### src/rtl/imem_loader_pkg.sv
// Shared types and constants for the instruction-memory stream loader.
// The all-zero word ends a program, the same rule the CPU uses.
package imem_loader_pkg;

    typedef enum logic [2:0] {
        ST_IDLE    = 3'd0,
        ST_LOAD    = 3'd1,
        ST_RELEASE = 3'd2,
        ST_RUN     = 3'd3,
        ST_ERROR   = 3'd4
    } state_e;

    localparam logic [31:0] TERMINATOR_WORD = 32'h0;
    localparam int          BYTES_PER_WORD  = 4;
    localparam int          BYTE_IDX_W      = $clog2(BYTES_PER_WORD);

endpackage

### src/rtl/imem_stream_loader_if.sv
// Byte stream in and instruction-memory write port out, bundled together.
// The master view belongs to the loader and the slave view to the environment.
interface imem_stream_loader_if #(
    parameter int ADDR_W = 8
);
    logic              in_valid;
    logic              in_ready;
    logic [7:0]        in_data;
    logic              imem_we;
    logic [ADDR_W-1:0] imem_addr;
    logic [31:0]       imem_wdata;

    modport master (
        input  in_valid, in_data,
        output in_ready, imem_we, imem_addr, imem_wdata
    );

    modport slave (
        output in_valid, in_data,
        input  in_ready, imem_we, imem_addr, imem_wdata
    );
endinterface

### src/rtl/imem_stream_loader_byte_word_packer.sv
// Assembles little-endian bytes into 32-bit words. word_valid is a
// combinational pulse in the cycle the last byte of a word is accepted.
module byte_word_packer
    import imem_loader_pkg::*;
(
    input  logic        clk,
    input  logic        reset,
    input  logic        clear,
    input  logic        byte_fire,
    input  logic [7:0]  byte_data,
    output logic        word_valid,
    output logic [31:0] word_data
);
    localparam int LOW_W = 8 * (BYTES_PER_WORD - 1);

    logic [BYTE_IDX_W-1:0] idx_q, idx_d;
    logic [LOW_W-1:0]      low_q, low_d;

    // Earlier bytes shift down so byte 0 ends up in the least significant lane.
    always_comb begin
        idx_d      = idx_q;
        low_d      = low_q;
        word_valid = 1'b0;
        word_data  = {byte_data, low_q};
        if (clear) begin
            idx_d = '0;
            low_d = '0;
        end else if (byte_fire) begin
            low_d = {byte_data, low_q[LOW_W-1:8]};
            if (idx_q == BYTE_IDX_W'(BYTES_PER_WORD - 1)) begin
                idx_d      = '0;
                word_valid = 1'b1;
            end else begin
                idx_d = idx_q + 1'b1;
            end
        end
    end

    always_ff @(posedge clk or negedge reset) begin
        if (!reset) begin
            idx_q <= '0;
            low_q <= '0;
        end else begin
            idx_q <= idx_d;
            low_q <= low_d;
        end
    end

endmodule

### src/rtl/imem_stream_loader.sv
// Boot loader: packs a byte stream into instruction memory while holding the
// CPU in reset, then releases it RELEASE_DELAY cycles after the terminator.
module imem_stream_loader
    import imem_loader_pkg::*;
#(
    parameter int IMEM_DEPTH    = 256,
    parameter int ADDR_W        = 8,
    parameter int RELEASE_DELAY = 4
) (
    input  logic                 clk,
    input  logic                 reset,
    input  logic                 start,
    imem_stream_loader_if.master bus,
    output logic                 cpu_reset,
    output logic                 load_done,
    output logic                 load_error,
    output logic [ADDR_W:0]      word_count
);
    localparam int                CNT_W     = $clog2(RELEASE_DELAY + 1);
    localparam logic [ADDR_W-1:0] LAST_ADDR = ADDR_W'(IMEM_DEPTH - 1);

    state_e            state_q, state_d;
    logic [ADDR_W-1:0] addr_q, addr_d;
    logic              in_ready_q, in_ready_d;
    logic              we_q, we_d;
    logic [ADDR_W-1:0] imem_addr_q, imem_addr_d;
    logic [31:0]       wdata_q, wdata_d;
    logic              cpu_reset_q, cpu_reset_d;
    logic              load_done_q, load_done_d;
    logic              load_error_q, load_error_d;
    logic [ADDR_W:0]   word_count_q, word_count_d;
    logic [CNT_W-1:0]  rel_cnt_q, rel_cnt_d;

    logic              byte_fire;
    logic              word_valid;
    logic [31:0]       word_data;

    assign byte_fire = bus.in_valid && in_ready_q;

    byte_word_packer u_packer (
        .clk        (clk),
        .reset      (reset),
        .clear      (start),
        .byte_fire  (byte_fire),
        .byte_data  (bus.in_data),
        .word_valid (word_valid),
        .word_data  (word_data)
    );

    always_comb begin
        state_d      = state_q;
        addr_d       = addr_q;
        we_d         = 1'b0;
        imem_addr_d  = imem_addr_q;
        wdata_d      = wdata_q;
        cpu_reset_d  = cpu_reset_q;
        load_done_d  = load_done_q;
        load_error_d = load_error_q;
        word_count_d = word_count_q;
        rel_cnt_d    = rel_cnt_q;
        if (start) begin
            state_d      = ST_LOAD;
            addr_d       = '0;
            imem_addr_d  = '0;
            word_count_d = '0;
            cpu_reset_d  = 1'b1;
            load_done_d  = 1'b0;
            load_error_d = 1'b0;
            rel_cnt_d    = '0;
        end else begin
            case (state_q)
                ST_LOAD: begin
                    if (word_valid) begin
                        we_d         = 1'b1;
                        imem_addr_d  = addr_q;
                        wdata_d      = word_data;
                        word_count_d = word_count_q + 1'b1;
                        // A terminator in the last slot is still a clean end.
                        if (word_data == TERMINATOR_WORD) begin
                            state_d   = ST_RELEASE;
                            rel_cnt_d = CNT_W'(RELEASE_DELAY);
                        end else if (addr_q == LAST_ADDR) begin
                            state_d      = ST_ERROR;
                            load_error_d = 1'b1;
                        end else begin
                            addr_d = addr_q + 1'b1;
                        end
                    end
                end
                ST_RELEASE: begin
                    // Outputs are registered, so the count-of-one cycle
                    // decides the edge on which the CPU leaves reset.
                    if (rel_cnt_q == CNT_W'(1)) begin
                        state_d     = ST_RUN;
                        cpu_reset_d = 1'b0;
                        load_done_d = 1'b1;
                    end else begin
                        rel_cnt_d = rel_cnt_q - 1'b1;
                    end
                end
                default: ;
            endcase
        end
        in_ready_d = (state_d == ST_LOAD);
    end

    always_ff @(posedge clk or negedge reset) begin
        if (!reset) begin
            state_q      <= ST_IDLE;
            addr_q       <= '0;
            in_ready_q   <= 1'b0;
            we_q         <= 1'b0;
            imem_addr_q  <= '0;
            wdata_q      <= '0;
            cpu_reset_q  <= 1'b1;
            load_done_q  <= 1'b0;
            load_error_q <= 1'b0;
            word_count_q <= '0;
            rel_cnt_q    <= '0;
        end else begin
            state_q      <= state_d;
            addr_q       <= addr_d;
            in_ready_q   <= in_ready_d;
            we_q         <= we_d;
            imem_addr_q  <= imem_addr_d;
            wdata_q      <= wdata_d;
            cpu_reset_q  <= cpu_reset_d;
            load_done_q  <= load_done_d;
            load_error_q <= load_error_d;
            word_count_q <= word_count_d;
            rel_cnt_q    <= rel_cnt_d;
        end
    end

    assign bus.in_ready   = in_ready_q;
    assign bus.imem_we    = we_q;
    assign bus.imem_addr  = imem_addr_q;
    assign bus.imem_wdata = wdata_q;
    assign cpu_reset      = cpu_reset_q;
    assign load_done      = load_done_q;
    assign load_error     = load_error_q;
    assign word_count     = word_count_q;

endmodule

### src/flat_wrapper.sv
// flat-port wrapper written by rule: the top's interface ports become plain ports
module imem_stream_loader_flat import imem_loader_pkg::*;
#(
    parameter int IMEM_DEPTH    = 256,
    parameter int ADDR_W        = 8,
    parameter int RELEASE_DELAY = 4
)
  (clk, reset, start, cpu_reset, load_done, load_error, word_count, bus_in_valid, bus_in_data, bus_in_ready, bus_imem_we, bus_imem_addr, bus_imem_wdata);
  imem_stream_loader_if #(.ADDR_W(ADDR_W)) bus_i ();
  input  logic clk;
  input  logic reset;
  input  logic start;
  output logic cpu_reset;
  output logic load_done;
  output logic load_error;
  output logic [ADDR_W:0] word_count;
  input wire logic [$bits(bus_i.in_valid)-1:0] bus_in_valid;
  input wire logic [$bits(bus_i.in_data)-1:0] bus_in_data;
  output wire logic [$bits(bus_i.in_ready)-1:0] bus_in_ready;
  output wire logic [$bits(bus_i.imem_we)-1:0] bus_imem_we;
  output wire logic [$bits(bus_i.imem_addr)-1:0] bus_imem_addr;
  output wire logic [$bits(bus_i.imem_wdata)-1:0] bus_imem_wdata;
  assign bus_i.in_valid = bus_in_valid;
  assign bus_i.in_data = bus_in_data;
  assign bus_in_ready = bus_i.in_ready;
  assign bus_imem_we = bus_i.imem_we;
  assign bus_imem_addr = bus_i.imem_addr;
  assign bus_imem_wdata = bus_i.imem_wdata;
  imem_stream_loader #(.IMEM_DEPTH(IMEM_DEPTH), .ADDR_W(ADDR_W), .RELEASE_DELAY(RELEASE_DELAY)) u_core (.clk(clk), .reset(reset), .start(start), .bus(bus_i), .cpu_reset(cpu_reset), .load_done(load_done), .load_error(load_error), .word_count(word_count));
endmodule
### config.mk
export PLATFORM = asap7
export DESIGN_NAME = imem_stream_loader_flat
export DESIGN_NICKNAME = d
export VERILOG_FILES = /design/src/rtl/imem_loader_pkg.sv /design/src/rtl/imem_stream_loader_if.sv /design/src/rtl/imem_stream_loader_byte_word_packer.sv /design/src/rtl/imem_stream_loader.sv /design/src/flat_wrapper.sv
export SDC_FILE = /design/constraint.sdc
export NUM_CORES = 1
export LEC_CHECK = 0
export BUFFER_PORTS_ARGS = -buffer_cell BUFx2_ASAP7_75t_R
export CAP_MARGIN = 40
export CORE_MARGIN = 1
export CORE_UTILIZATION = 50
export CORNER = BC
export CTS_CLUSTER_DIAMETER = 40
export DETAILED_ROUTE_END_ITERATION = 16
export PLACE_DENSITY = 0.82
export SYNTH_ARGS = -nofsm -noshare
export SYNTH_HDL_FRONTEND = slang
export SYNTH_SLANG_ARGS = --single-unit
### constraint.sdc
# times in ps, capacitances in fF
create_clock -name clk -period 190 [get_ports clk]
set_input_delay 0 -clock clk [delete_from_list [all_inputs] [get_ports clk]]
set_output_delay 0 -clock clk [all_outputs]
set_load 2 [all_outputs]
-- Word level (Yosys, flattened, before mapping)
Index checks and enable logic that the tools add are counted.
Widths: inputs -> output; s select.
- logic and storage cells: 88
- output and inout bits: 54
- bits in registers: 94
- input port bits: 12
- bitwise operators: 1
- add/sub/neg operators: 4
- muxes and demuxes: 44
- reduce and logical (&&, ||, !) cells: 15
- equal/unequal tests: 11
- operators by type and width (kind ; count):
    $mux 8 ; 8
    $mux 24 ; 2
    $logic_not 32->1 ; 1
    $mux 3 ; 9
    $mux 9 ; 3
    $mux 1 ; 17
    $pmux 3 s2 ; 2
    $reduce_and 4->1 ; 3
    $reduce_bool 2->1 ; 6
    $add 9x1->9 const B ; 1
    $eq 3x1->1 const B ; 3
    $add 8x1->8 const B ; 1
    $eq 8x8->1 const B ; 1
    $mux 2 ; 3
    $ne 3x3->1 const B ; 2
    $ne 2x2->1 const B ; 2
    $reduce_and 2->1 ; 2
    $eq 3x2->1 const B ; 1
    $ne 3x2->1 const B ; 1
    $reduce_and 3->1 ; 1
    $reduce_bool 3->1 ; 1
    $sub 3x1->3 const B ; 1
    $add 2x1->2 const B ; 1
    $eq 2x2->1 const B ; 1
    other kinds (2) ; 2

-- Logic depth before layout (Yosys ltp)
Gate-level depths: netlist of run 1.
- word-level depth: 8
- gate-level depth with buffers: 8
- mapped depth without buffers: 6

-- By module
Synthesis of run 1 repeated with hierarchy kept, for this count alone.
- cells, all modules: 452
- area, all modules: 65.610 µm²
- modules (own cells, without submodules) (module ; area an instance (µm²) ; cells each ; sequential area each (µm²) ; times used):
    imem_stream_loader ; 47.152 ; 329 ; 25.777 ; 1
    byte_word_packer ; 18.458 ; 123 ; 9.856 ; 1

-- Least setup slack after synthesis of run 1
OpenSTA, ideal clock, no wires.
- path kind: register -> register
- start: register u_core.u_packer.low_q[11]
- end: register u_core.addr_q[1]
- data required time: 175.3 ps
- setup slack: 0.8 ps
- cell stages (with the launch flop): 7
- path buffers: 1
- data arrival time: 174.5 ps
- clock period less this slack: 189.2 ps
- library setup time: 14.7 ps
- path through: DFFASRHQNx1 > AND4x1 > AND2x2 > AND4x1 > BUFx2 > OA31x2 > OA21x2
- cells in the longest elaborated chain, start to end: 3
- RTL lines (item ; line ; source):
    start: declaration ; imem_stream_loader_byte_word_packer.sv:17 ; logic [LOW_W-1:0] low_q, low_d;
    start signal: assignment ; imem_stream_loader_byte_word_packer.sv:45 ; low_q <= low_d;
    $logic_not 32->1 ; imem_stream_loader.sv:79 ; if (word_data == TERMINATOR_WORD) begin
    $ne 2x2->1 (no line) ; - ;
    $reduce_and 4->1 (no line) ; - ;
    end signal: assignment ; imem_stream_loader.sv:122 ; addr_q <= addr_d;
    end: declaration ; imem_stream_loader.sv:23 ; logic [ADDR_W-1:0] addr_q, addr_d;
No other way between the ends.
A chain may end at the register's enable or synchronous reset.

-- Final worst setup path of run 1
- start: register u_core.state_q[0]
- end: register u_core.word_count_q[3] (netlist: u_core.word_count[3])
- cells in the longest elaborated chain, start to end: 3
- RTL lines (item ; line ; source):
    start: declaration ; imem_stream_loader.sv:22 ; state_e state_q, state_d;
    start signal: assignment ; imem_stream_loader.sv:121 ; state_q <= state_d;
    $eq 3x1->1 ; imem_stream_loader.sv:71 ; case (state_q)
    $reduce_bool 2->1 (no line) ; - ;
    $reduce_and 2->1 (no line) ; - ;
    end signal: assignment ; imem_stream_loader.sv:130 ; word_count_q <= word_count_d;
    end: declaration ; imem_stream_loader.sv:31 ; logic [ADDR_W:0] word_count_q, word_count_d;
No other way between the ends.

==> results of run 1 <==
==> metrics by stage <==
stage          setup WS [ps]  instance area [um2]
3_5_place_dp           -1.04                 81.7
6_report               0.682                 86.5
5_1_grt                -2.04                 86.5
2_1_floorplan          0.813                 71.3
3_3_place_gp            3.75                 81.7
4_1_cts                0.547                 86.0
==> flip-flops by register name, summed over array words and instances (netlist names) <==
register / cells
u_core.bus.in_ready: 1
u_core.u_packer.idx_q: 2
u_core.word_count: 9
u_core.bus.imem_wdata: 32
u_core.state_q: 3
u_core.addr_q: 8
u_core.rel_cnt_q: 3
u_core.load_error: 1
u_core.bus.imem_addr: 8
u_core.cpu_reset: 1
u_core.u_packer.low_q: 24
u_core.load_done: 1
u_core.bus.imem_we: 1
==> cell usage after synthesis (6+ instances only) <==
master	count
OR4x1	9
AO21x1	12
INVx1	85
OR3x1	17
BUFx2	16
NOR2x1	6
NAND2x1	52
AND2x2	10
DFFASRHQNx1	94
AND3x1	24
AND4x1	11
OA21x2	31
OAI22x1	8
OA211x2	26
==> final timing paths <==
path / to / cells past startpoint / slack (ps) / start
worst max-delay path: u_core.word_count[3] / 5 / 0.7 / u_core.state_q[0]
worst min-delay path: u_core.bus.imem_wdata[25] / 5 / 3 / bus_in_data[1]
worst max register to register: u_core.word_count[3] / 5 / 0.7 / u_core.state_q[0]
worst min register to register: u_core.bus.imem_addr[0] / 1 / 39 / u_core.bus.imem_addr[0]
max in group asynchronous: u_core.cpu_reset / 6 / 112 / reset
min in group asynchronous: u_core.u_packer.low_q[23] / 6 / 14 / reset
==> cell type report <==
| class | count | area share, % |
|---|---|---|
| flip-flops and latches | 94 | 41.2 |
| clock buffers | 14 | 1.60 |
| well taps | 84 | 2.83 |
| inverters | 88 | 4.52 |
| clock inverters | 1 | 0.0843 |
| multi-input cells | 246 | 29.7 |
| repair buffers | 163 | 15.3 |
| tie cells | 94 | 4.75 |
==> what timing repair did <==
action / CTS / global route
setup buffers: 5 / 4
resized for setup: 1 / 5
hold buffers: 33 / 1
hold endpoints to repair: 50 / 1
endpoints found under the setup margin: 10 / 30
pin swaps: 1 / 4
==> power by group <==
group | internal [uW] | switching (uW) | total, uW
sequential | 626 | 31.1 | 657
clock | 166 | 233 | 399
combinational | 217 | 225 | 443
==> routing by layer <==
layer	vias up	part of all wire, %	global-route usage, %
M7	-	0	0
M6	0	0	0
M5	0	3.2	3.08
M4	52	9.8	2.42
M3	349	54	21.4
M2	2794	32	20.0
M1	1890	-	-
==> worst max-delay path: stages, from the launching register on <==
cell and delay [ps]:
DFFASRHQNx1 49, BUFx3 18, OR3x2 32, OR5x1 40, XNOR2x2 23, AND2x2 14
==> cells by family (layout without fill, tap and decap cells) <==
kind of cell,count (synthesis),in the layout,synth area share (%)
compound gates,94,94,16.6
xor+xnor,5,5,1.21
buf+inv,112,266,8.81
flops,94,94,53.0
other cells,1,94,0.0651
simple gates,147,147,20.3
==> summary.txt, run 1 <==
Power and ir drop
  – Pwr Total: 1500 uW
  – Peak supply drop: 5.70 mV
  – Pwr dens: 17,300 nW/um2
  – P_leak: 0.0454 uW

Clock network
  – # clock sinks: 94
  – Worst-Skew Late Latency: 49 ps
  – H-Tree Depth: 3
  – Clk root buf: BUFx4
  – CTS tree: done
  – Clock buffer depth: 2
  – Num CTS Buffers: 9
  – Clock Pin Slew Worst Setup and Hold Paths: a little over 20 ps

STA
  – Fin crit share: between 90 and 100%
  – Final hold viol count: 0
  – Fmax: 5.28 GHz
  – Minimum clock period: 189 ps
  – Hold WS: 2.64 ps
  – Setup TNS: 0 ps
  – Worst Tran Pin Value: 87.9 ps
  – RSZ-0062 raised after global routing: yes
  – Setup Skew: around 3.6 ps
  – Final Setup Violations: 0
  – Max-slew violations: 0
  – Relative slew slack: 72.5%

Routing
  – DRT Wirelength: 1390 um
  – Vias per cell: 6.49
  – WL M4: ~140 um
  – Wl on M2: 450 um
  – Routed wl M3: 754 um
  – 1st-pass router iterations: 4
  – Iteration-0 DRC Markers: 146
  – Drt drc: 0
  – Per-cell routed wire length: 1.77 um
  – Final ANT Viol Nets: 0
  – Via count: 5,085

Synthesis
  – Top cells by area, synth: DFFASRHQNx1, NAND2x1, INVx1
  – Predominant post-synthesis flop cell: DFFASRHQNx1
  – Area leader, netlist: DFFASRHQNx1
  – Synth warn: 1
  – Synth top area share: between 50% and 60%
  – Seq/Total Area, Yosys: 53.0%
  – Count of cell types in the netlist: 38
  – Post-synthesis cell count: 453
  – Async set or reset register ratio after synthesis: 100%
  – Synthesized cell area: 67.2 um2
  – Synthesized area per cell: 0.148 um2
  – Synth Register Bits: 94

Global route
  – Vias in the first global route: about 4,800
  – First-pass GRT wire length: 2270 um
  – Grt total ovfl: 0
  – GRT Resource Usage Total: under 10%
  – Largest net degree at the start of global routing: 49

Placement
  – Gpl congestion: 0.543
  – Buffers on Ports: 65
  – Final HPWL DP: about 1000 um
  – Cells after DPL: between 700 and 800

Layout
  – Post-route insts no fill: 784
  – Register area: 35.6 um2
  – Share of layout cells above drive strength 1: 38.9%
  – Layout filler cell count: 648
  – Layout area overhead: 28.7%
  – Area of the multi-input gates: 25.7 um2
  – Commonest non-fill, non-tap cells in the layout: BUFx2, DFFASRHQNx1, TIEHIx1
  – Net count, final: 708
  – Antenna cells: 0
  – Commonest non-fill, non-tap cell in the layout: BUFx2
  – Final core utilization: approximately two thirds

Die
  – Io pins: 66
  – Die H: 13.6 um
  – Site Rows: 42
  – CORE AREA: 131 um2
  – Die area: ~180 um2
  – Die width: 13.6 um
  – Initial cell density of the core: between 50% and 60%

Setup path
  – Req. time, crit path: 227 ps
  – Critical Path Sink Type: flip-flop
  – Startpoint Class: flip-flop
  – Worst path arrival time: 226 ps
  – Crit-path max FO: 8
  – Critical path class: flip-flop to flip-flop

Worst hold path
  – Hold crit path type: primary input to flip-flop

Flow run
  – Max Cap Viol: 0

Outcome
  – Outcome: complete, no violations
(Power assumes the default switching activity.)
==> run 2, diff against run 1 <==
--- a/config.mk
+++ b/config.mk
@@ -15,4 +15,6 @@
 export PLACE_DENSITY = 0.82
 export SYNTH_ARGS = -nofsm -noshare
 export SYNTH_HDL_FRONTEND = slang
+export SYNTH_HIERARCHICAL = 1
+export SYNTH_MINIMUM_KEEP_SIZE = 0
 export SYNTH_SLANG_ARGS = --single-unit
==> run 2 against run 1 <==
Clock skew is essentially flat; via count grew 0.67%; synthesized cell count decreased by 0.22%; critical path depth increased by 7; routed wire length increased by 5.8%; core utilization up 4.7 points; critical endpoint is now u_core/word_count[6]; highest routed layer unchanged; die area is 2.0% lower; total power up 4.7%; first-iteration DRC count rose by 7.5%; hold slack worse by 2.2 ps; the flow now finishes with violations (negative setup slack); sequential share of layout area fell by 2.2 points.
==> summary.txt, run 2 <==
STA
  – Max-slew violations: 0 (unchanged)
  – Worst Tran Pin Value: 114 ps (+25.6 ps)
  – RSZ-0062 raised after global routing: yes
  – Setup Skew: 3.56 ps (-0.00397 ps)
  – Minimum clock period: 267 ps (+78.1 ps)
  – Fmax: 3.74 GHz (-29%)
  – Relative slew slack: 64.5% (-8.0 points)
  – Fin crit share: 141% (+41 points)
  – Final hold viol count: 0 (unchanged)
  – Setup TNS: -3695 ps (-3695 ps)
  – Final Setup Violations: 66 (+66)
  – Final Worst Setup Slack: -77.4 ps (-78.1 ps)

Setup path
  – Critical path's top delay family: simple AND/OR/NAND/NOR gates
  – Critical path's largest stage delay: 46 ps (-3 ps)
  – Crit-path cells: INVx2, AND2x4, INVx11, OR4x1, INVx2, INVx1, OR4x2, OR5x1, BUFx3, OR3x1, NAND2x1, AND3x1
  – Critical path class: flip-flop to flip-flop
  – Critical path buffer and inverter count: 5 (+4)
  – Cells on worst reg2reg path: 12 (+7)
  – CP Depth: 12 (+7)
  – Worst path arrival time: 304 ps (+78 ps)
  – Slowest cell on the critical path: DFFASRHQNx1
  – Worst path most repeated cell: INVx2
  – Critical Path Sink Type: flip-flop
  – Crit-path max FO: 3 (-5)
  – Req. time, crit path: 227 ps (about the same)
  – Startpoint Class: flip-flop

Clock network
  – Clock Pin Slew Worst Setup and Hold Paths: 20 ps (about the same)
  – Clk root buf: BUFx4
  – H-Tree Depth: 3 (unchanged)
  – Clock buffer depth: 2 (unchanged)
  – # clock sinks: 94 (unchanged)
  – CTS tree: done
  – Worst-Skew Late Latency: 49 ps (about the same)
  – Num CTS Buffers: 9 (unchanged)

Global route
  – Largest net degree at the start of global routing: 39 (-20%)
  – First-pass GRT wire length: 2250 um (-1.1%)
  – M3 global-route usage: 21.8% (+0.43 points)
  – Grt total ovfl: 0 (unchanged)
  – Grt M4 use: 2.60% (+0.18 points)
  – Gr busiest metal: M3
  – GRT Resource Usage Total: 9.73% (+0.10 points)
  – Vias in the first global route: 4,705 (-2.5%)
  – GRT M2 Usage: 20.4% (+0.41 points)

Synthesis
  – Seq/Total Area, Yosys: 54.3% (+1.3 points)
  – Synth warn: 34 (+33)
  – Synth top area share: 54.3% (+1.3 points)
  – Predominant post-synthesis flop cell: DFFASRHQNx1
  – Top cells by area, synth: DFFASRHQNx1, INVx1, OA211x2
  – Post-synthesis cell count: 452 (-0.22%)
  – Synthesized area per cell: 0.145 um2 (-2.2%)
  – Area leader, netlist: DFFASRHQNx1
  – Count of cell types in the netlist: 34 (-11%)
  – Async set or reset register ratio after synthesis: 100% (unchanged)
  – Synth top cells by count: INVx1, DFFASRHQNx1, AO21x1
  – Top-count cell post-synth: INVx1
  – Synth Register Bits: 94 (unchanged)
  – Synthesized cell area: 65.6 um2 (-2.4%)

Placement
  – Gpl congestion: 0.531 (-2.3%)
  – Buffers on Ports: 65 (unchanged)
  – Final HPWL DP: 952 um (-4.3%)
  – Pre-CTS WS: -73.8 ps (-72.7 ps)

Routing
  – Vias per cell: 6.34 (-2.2%)
  – DRT Wirelength: 1470 um (+5.8%)
  – 1st-pass router iterations: 4 (unchanged)
  – Drt drc: 0 (unchanged)
  – Iteration-0 DRC Markers: 157 (+7.5%)
  – Via count: 5,119 (+0.67%)
  – Per-cell routed wire length: 1.82 um (+2.8%)
  – Final ANT Viol Nets: 0 (unchanged)

Layout
  – Final core utilization: 70.8% (+4.7 points)
  – Commonest non-fill, non-tap cells in the layout: BUFx2, DFFASRHQNx1, TIEHIx1
  – Share of layout cells above drive strength 1: 42.5% (+3.6 points)
  – Commonest non-fill, non-tap cell in the layout: BUFx2
  – Layout filler cell count: 562 (-13%)
  – Antenna cells: 0 (unchanged)
  – Register area: 35.6 um2 (unchanged)
  – Max reg flops: 32 (unchanged)
  – Layout area overhead: 39.3%
  – Area of the multi-input gates: 25.0 um2 (-2.8%)
  – Net count, final: 730 (+3.1%)

Die
  – Initial cell density of the core: 50.8% (-0.51 points)
  – Die area: 181 um2 (-2.0%)
  – Site Rows: 42 (unchanged)
  – Io pins: 66 (unchanged)
  – Die width: 13.5 um (-1.0%)
  – Die H: 13.5 um (-1.0%)
  – CORE AREA: 129 um2 (-1.4%)

Outcome
  – Outcome: finished, violations left
  – Failing checks: negative setup slack

Power and ir drop
  – Pwr Total: 1570 uW (+4.7%)
  – Pwr dens: 17,200 nW/um2 (-0.94%)
  – Peak supply drop: 6.61 mV (+16%)
  – P_leak: 0.0551 uW (+21%)

Worst hold path
  – Hold path cells: 5 (unchanged)
  – Hold crit path type: primary input to flip-flop

Flow run
  – Max Cap Viol: 0 (unchanged)
[run 2: cell count changes after synthesis, moves of 8 or more]
cell	delta
OAI22x1	-8
NOR2x1	+30
AND4x1	-9
AO21x1	+26
OA21x2	-26
OA211x2	+9
NAND2x1	-16
INVx1	+10
AND3x1	-13
BUFx2	+9
[run 2: cell type report]
type                       count  area share (%)
clock buffer                  14            1.91
clock inverter                 2           0.159
inverter                      97            4.86
multi-input combinational    230            27.3
sequential                    94            39.0
tap                           84            2.68
tie                           94            4.50
timing repair buffer         192            19.6
[run 2: final timing paths]
kind,slack [ps],from,end
worst min register to register,40,u_core/load_done,u_core/load_done
min in group asynchronous,3,reset,u_core/u_packer/low_q[6]
worst max register to register,-77,u_core/bus.in_ready,u_core/word_count[6]
worst min-delay path,0.5,bus_in_data[0],u_core/bus.imem_wdata[24]
max in group asynchronous,126,reset,u_core/cpu_reset
worst max-delay path,-77,u_core/bus.in_ready,u_core/word_count[6]
[run 2: metal layers]
metal	wire, um	vias to the layer above
M4	154	54
M7	0	-
M6	0	0
M1	-	1878
M3	819	382
M2	455	2805
M5	37	0
[run 2: where the power goes]
part | switching (uW) | leakage [uW] | internal, uW
clock | 245 | 0.00151 | 231
sequential | 66.4 | 0.0105 | 631
combinational | 186 | 0.0431 | 210
[run 2: cells by family (layout without fill, tap and decap cells)]
logic type / after synthesis / count (layout) / synth area share [%]
AND/OR/NAND/NOR: 129 / 129 / 18.1
buffers and inverters: 126 / 305 / 10.7
AO/OA/AOI/OAI: 96 / 96 / 15.4
flip-flops: 94 / 94 / 54.3
XOR/XNOR: 5 / 5 / 1.24
other: 2 / 94 / 0.133
[run 2: worst reg2reg max path: stages, from the launching register on]
cell and delay [ps]:
DFFASRHQNx1 46, INVx2 10, AND2x4 19, INVx11 6, OR4x1 28, INVx2 8, INVx1 6, OR4x2 32
OR5x1 33, BUFx3 18, OR3x1 23, NAND2x1 9, AND3x1 19
[run 2: timing repair]
item | 4_1_cts | 5_1_grt
endpoints found under the hold margin | 51 | 1
gates cloned | 1 | 5
setup buffers | 12 | 10
resized for setup | 20 | 26
pin swaps | 27 | 18
setup endpoints to repair | 66 | 66
hold buffers | 30 | 1
[run 2: metrics by stage]
stage / cells / area (um2) / hold WS [ps]
after global placement: 734 / 82.3 / 16.9
after CTS: 793 / 88.8 / 0.528
after global routing: 807 / 91.4 / -0.763
final: 807 / 91.4 / 0.453
after detailed placement: 734 / 82.3 / 17.2
after floorplan: 544 / 72.1 / -25.8
==> run 3, diff against run 2 <==
--- a/config.mk
+++ b/config.mk
@@ -13,6 +13,7 @@
 export CTS_CLUSTER_DIAMETER = 40
 export DETAILED_ROUTE_END_ITERATION = 16
 export PLACE_DENSITY = 0.82
+export SETUP_SLACK_MARGIN = 40.0
 export SYNTH_ARGS = -nofsm -noshare
 export SYNTH_HDL_FRONTEND = slang
 export SYNTH_HIERARCHICAL = 1
==> run 3 against run 2 <==
The run still ends with negative setup slack unresolved; clock power shrank 2%; clock skew fell by 0.088 ps; sequential cell count is the same; critical path depth did not move; maximum frequency down 1.0%; non-clock buffer count is 6 higher; core utilization is 0.76 points higher; sequential power barely moved; highest routed layer unchanged; critical path type unchanged.
==> summary.txt, run 3 (synthesized netlist as in run 2, its figures left out) <==
Outcome
  – Outcome: finished, violations left
  – Failing checks: negative setup slack

Clock network
  – Worst-Skew Late Latency: 49 ps (about the same)
  – H-Tree Depth: 3 (unchanged)
  – Clock buffer depth: 2 (unchanged)
  – CTS tree: done
  – Clock Pin Slew Worst Setup and Hold Paths: 21 ps (about the same)
  – Num CTS Buffers: 9 (unchanged)
  – # clock sinks: 94 (unchanged)
  – Clk root buf: BUFx4

Global route
  – Vias in the first global route: 4,965 (+5.5%)
  – First-pass GRT wire length: 2400 um (+6.5%)
  – GRT Resource Usage Total: 10.5% (+0.72 points)
  – Largest net degree at the start of global routing: 34 (-13%)
  – Grt total ovfl: 0 (unchanged)

Die
  – Die H: 13.5 um (unchanged)
  – Site Rows: 42 (unchanged)
  – CORE AREA: 129 um2 (unchanged)
  – Die area: 181 um2 (unchanged)
  – Die width: 13.5 um (unchanged)
  – Initial cell density of the core: 50.8% (unchanged)
  – Io pins: 66 (unchanged)

Power and ir drop
  – P_leak: 0.0563 uW (+2.2%)
  – Cell-internal power: 1060 uW (-1.0%)
  – Combinational share of power: 25.7% (+0.5 points)
  – Pwr Total: 1570 uW (about the same)
  – Pwr dens: 17,000 nW/um2 (-1.1%)
  – Sw Share: 32.4% (+0.67 points)
  – Net Sw Power: 508 uW (+2.1%)
  – Clock share of power: 29.7% (-0.7 points)
  – Peak supply drop: 6.98 mV (+5.7%)
  – Part of the power in registers: 44.5% (about the same)

Routing
  – Drt drc: 0 (unchanged)
  – 1st-pass router iterations: 3 (-1)
  – Final ANT Viol Nets: 0 (unchanged)
  – DRT Wirelength: 1500 um (+2.0%)
  – Via count: 5,143 (+0.47%)
  – Vias per cell: 6.33 (-0.27%)
  – Per-cell routed wire length: 1.84 um (+1.2%)
  – Iteration-0 DRC Markers: 127 (-19%)
  – WL M4: 149 um (-3.2%)
  – Wl on M2: 472 um (+3.7%)
  – Routed wl M3: 832 um (+1.6%)

Setup path
  – Critical path's largest stage delay: 45 ps (about the same)
  – Critical Path Sink Type: flip-flop
  – Crit Reg-Reg Endpoint: u_core/word_count[6]
  – Critical path buffer and inverter count: 5 (unchanged)
  – Worst path most repeated cell: INVx2
  – Crit-path max FO: 3 (unchanged)
  – Crit-path cells: INVx2, AND2x4, INVx11, OR4x1, INVx2, INVx1, OR4x2, OR5x1, BUFx3, OR3x1, NAND2x1, AND3x1
  – Critical path class: flip-flop to flip-flop
  – Req. time, crit path: 226 ps (about the same)
  – Slowest cell on the critical path: DFFASRHQNx1
  – Critical path's top delay family: simple AND/OR/NAND/NOR gates
  – Reg-to-Reg Start: u_core/bus.in_ready
  – Cells on worst reg2reg path: 12 (unchanged)
  – Reg2reg setup slack: -80 ps (-3 ps)
  – Startpoint Class: flip-flop
  – Worst path arrival time: 306 ps (+2 ps)

Layout
  – Max reg flops: 32 (unchanged)
  – Area of the multi-input gates: 25.3 um2 (+1.2%)
  – Commonest non-fill, non-tap cells in the layout: BUFx2, DFFASRHQNx1, TIEHIx1
  – Commonest non-fill, non-tap cell in the layout: BUFx2
  – Post-route insts no fill: 813 (+0.74%)
  – Net count, final: 736 (+0.82%)
  – Layout area overhead: 40.8%
  – Share of layout cells above drive strength 1: 43.6% (+1.2 points)
  – Register area: 35.6 um2 (unchanged)
  – Antenna cells: 0 (unchanged)
  – Layout filler cell count: 561 (-0.18%)

STA
  – Minimum clock period: 270 ps (+2.79 ps)
  – Fin crit share: 142% (+1.5 points)
  – Relative slew slack: 70.2% (+5.7 points)
  – Final Setup Violations: 66 (unchanged)
  – Worst Tran Pin Value: 95.4 ps (-18.1 ps)
  – Final Worst Setup Slack: -80.2 ps (-2.79 ps)
  – Fmax: 3.70 GHz (-1.0%)
  – RSZ-0062 raised after global routing: yes
  – Final hold viol count: 0 (unchanged)
  – Setup Skew: 3.47 ps (-0.0882 ps)
  – Max-slew violations: 0 (unchanged)

Worst hold path
  – Hold path cells: 5 (unchanged)
  – Hold Path End: u_core/bus.imem_wdata[28]
  – HP Start: bus_in_data[4]
  – Hold crit path type: primary input to flip-flop

Flow run
  – Max Cap Viol: 0 (unchanged)

Placement
  – Cells after DPL: 736 (+0.27%)
  – Final HPWL DP: 970 um (+1.8%)
  – Gpl congestion: 0.538 (+1.4%)
  – Buffers on Ports: 65 (unchanged)
[run 3: how the worst max path moves through the flow]
| stage | from | end | slack, ps | cells after the start |
|---|---|---|---|---|
| 2_1_floorplan | u_core/bus.in_ready | u_core/word_count[8] | -100 | 12 |
| 3_3_place_gp | u_core/bus.in_ready | u_core/word_count[8] | -71 | 11 |
| 3_5_place_dp | u_core/bus.in_ready | u_core/word_count[8] | -74 | 11 |
| 4_1_cts | u_core/bus.in_ready | u_core/word_count[8] | -76 | 11 |
| 5_1_grt | u_core/bus.in_ready | u_core/word_count[6] | -85 | 12 |
| 6_report | u_core/bus.in_ready | u_core/word_count[6] | -80 | 12 |
[run 3: metal layers]
| layer | global-route usage [%] | up-vias | part of all wire, % |
|---|---|---|---|
| M7 | 0 | - | 0 |
| M6 | 0 | 0 | 0 |
| M5 | 2.81 | 0 | 2.7 |
| M4 | 2.73 | 47 | 10 |
| M3 | 23.7 | 360 | 56 |
| M2 | 21.5 | 2847 | 32 |
| M1 | - | 1889 | - |
[run 3: metrics by stage]
step | utilization [%] | hold slack, ps | cell area (um2) | setup TNS (ps) | setup slack [ps]
finish | 71.5 | 1.47 | 92.4 | -3597 | -80.2
floorplan | - | -25.8 | 72.1 | -3121 | -99.8
detailed placement | 63.9 | 17.6 | 82.6 | -2575 | -74.1
CTS | 70.8 | 0.605 | 91.5 | -2839 | -76.3
global placement | 63.9 | 17.0 | 82.6 | -2448 | -71.1
global route | 71.5 | 0.841 | 92.4 | -3897 | -84.7
[run 3: final cells by class]
| cell class | instances | area share (%) |
|---|---|---|
| tap | 84 | 2.65 |
| clock inverter | 2 | 0.174 |
| inverter | 97 | 4.80 |
| multi-input combinational | 230 | 27.3 |
| clock buffer | 14 | 1.78 |
| timing repair buffer | 198 | 20.2 |
| tie | 94 | 4.45 |
| sequential | 94 | 38.6 |
[run 3: power by group through the flow]
stage	combinational [uW]	clock [uW]	sequential, uW
2_1_floorplan	246	0	710
3_3_place_gp	367	0	711
3_5_place_dp	372	0	713
4_1_cts	398	465	698
5_1_grt	423	486	703
6_report	403	466	699
[run 3: what timing repair did]
action                     CTS  global route
hold buffers                32             2
resized for setup           55             5
setup endpoints to repair   91            92
setup buffers               16             6
hold endpoints to repair    54             2
pin swaps                   40            11
cloned                       5             0
[run 3: tightest hold or removal path, stage by stage]
cell and delay [ps]:
BUFx2 12, BUFx2 13, BUFx2 12, BUFx2 13, AO21x1 14
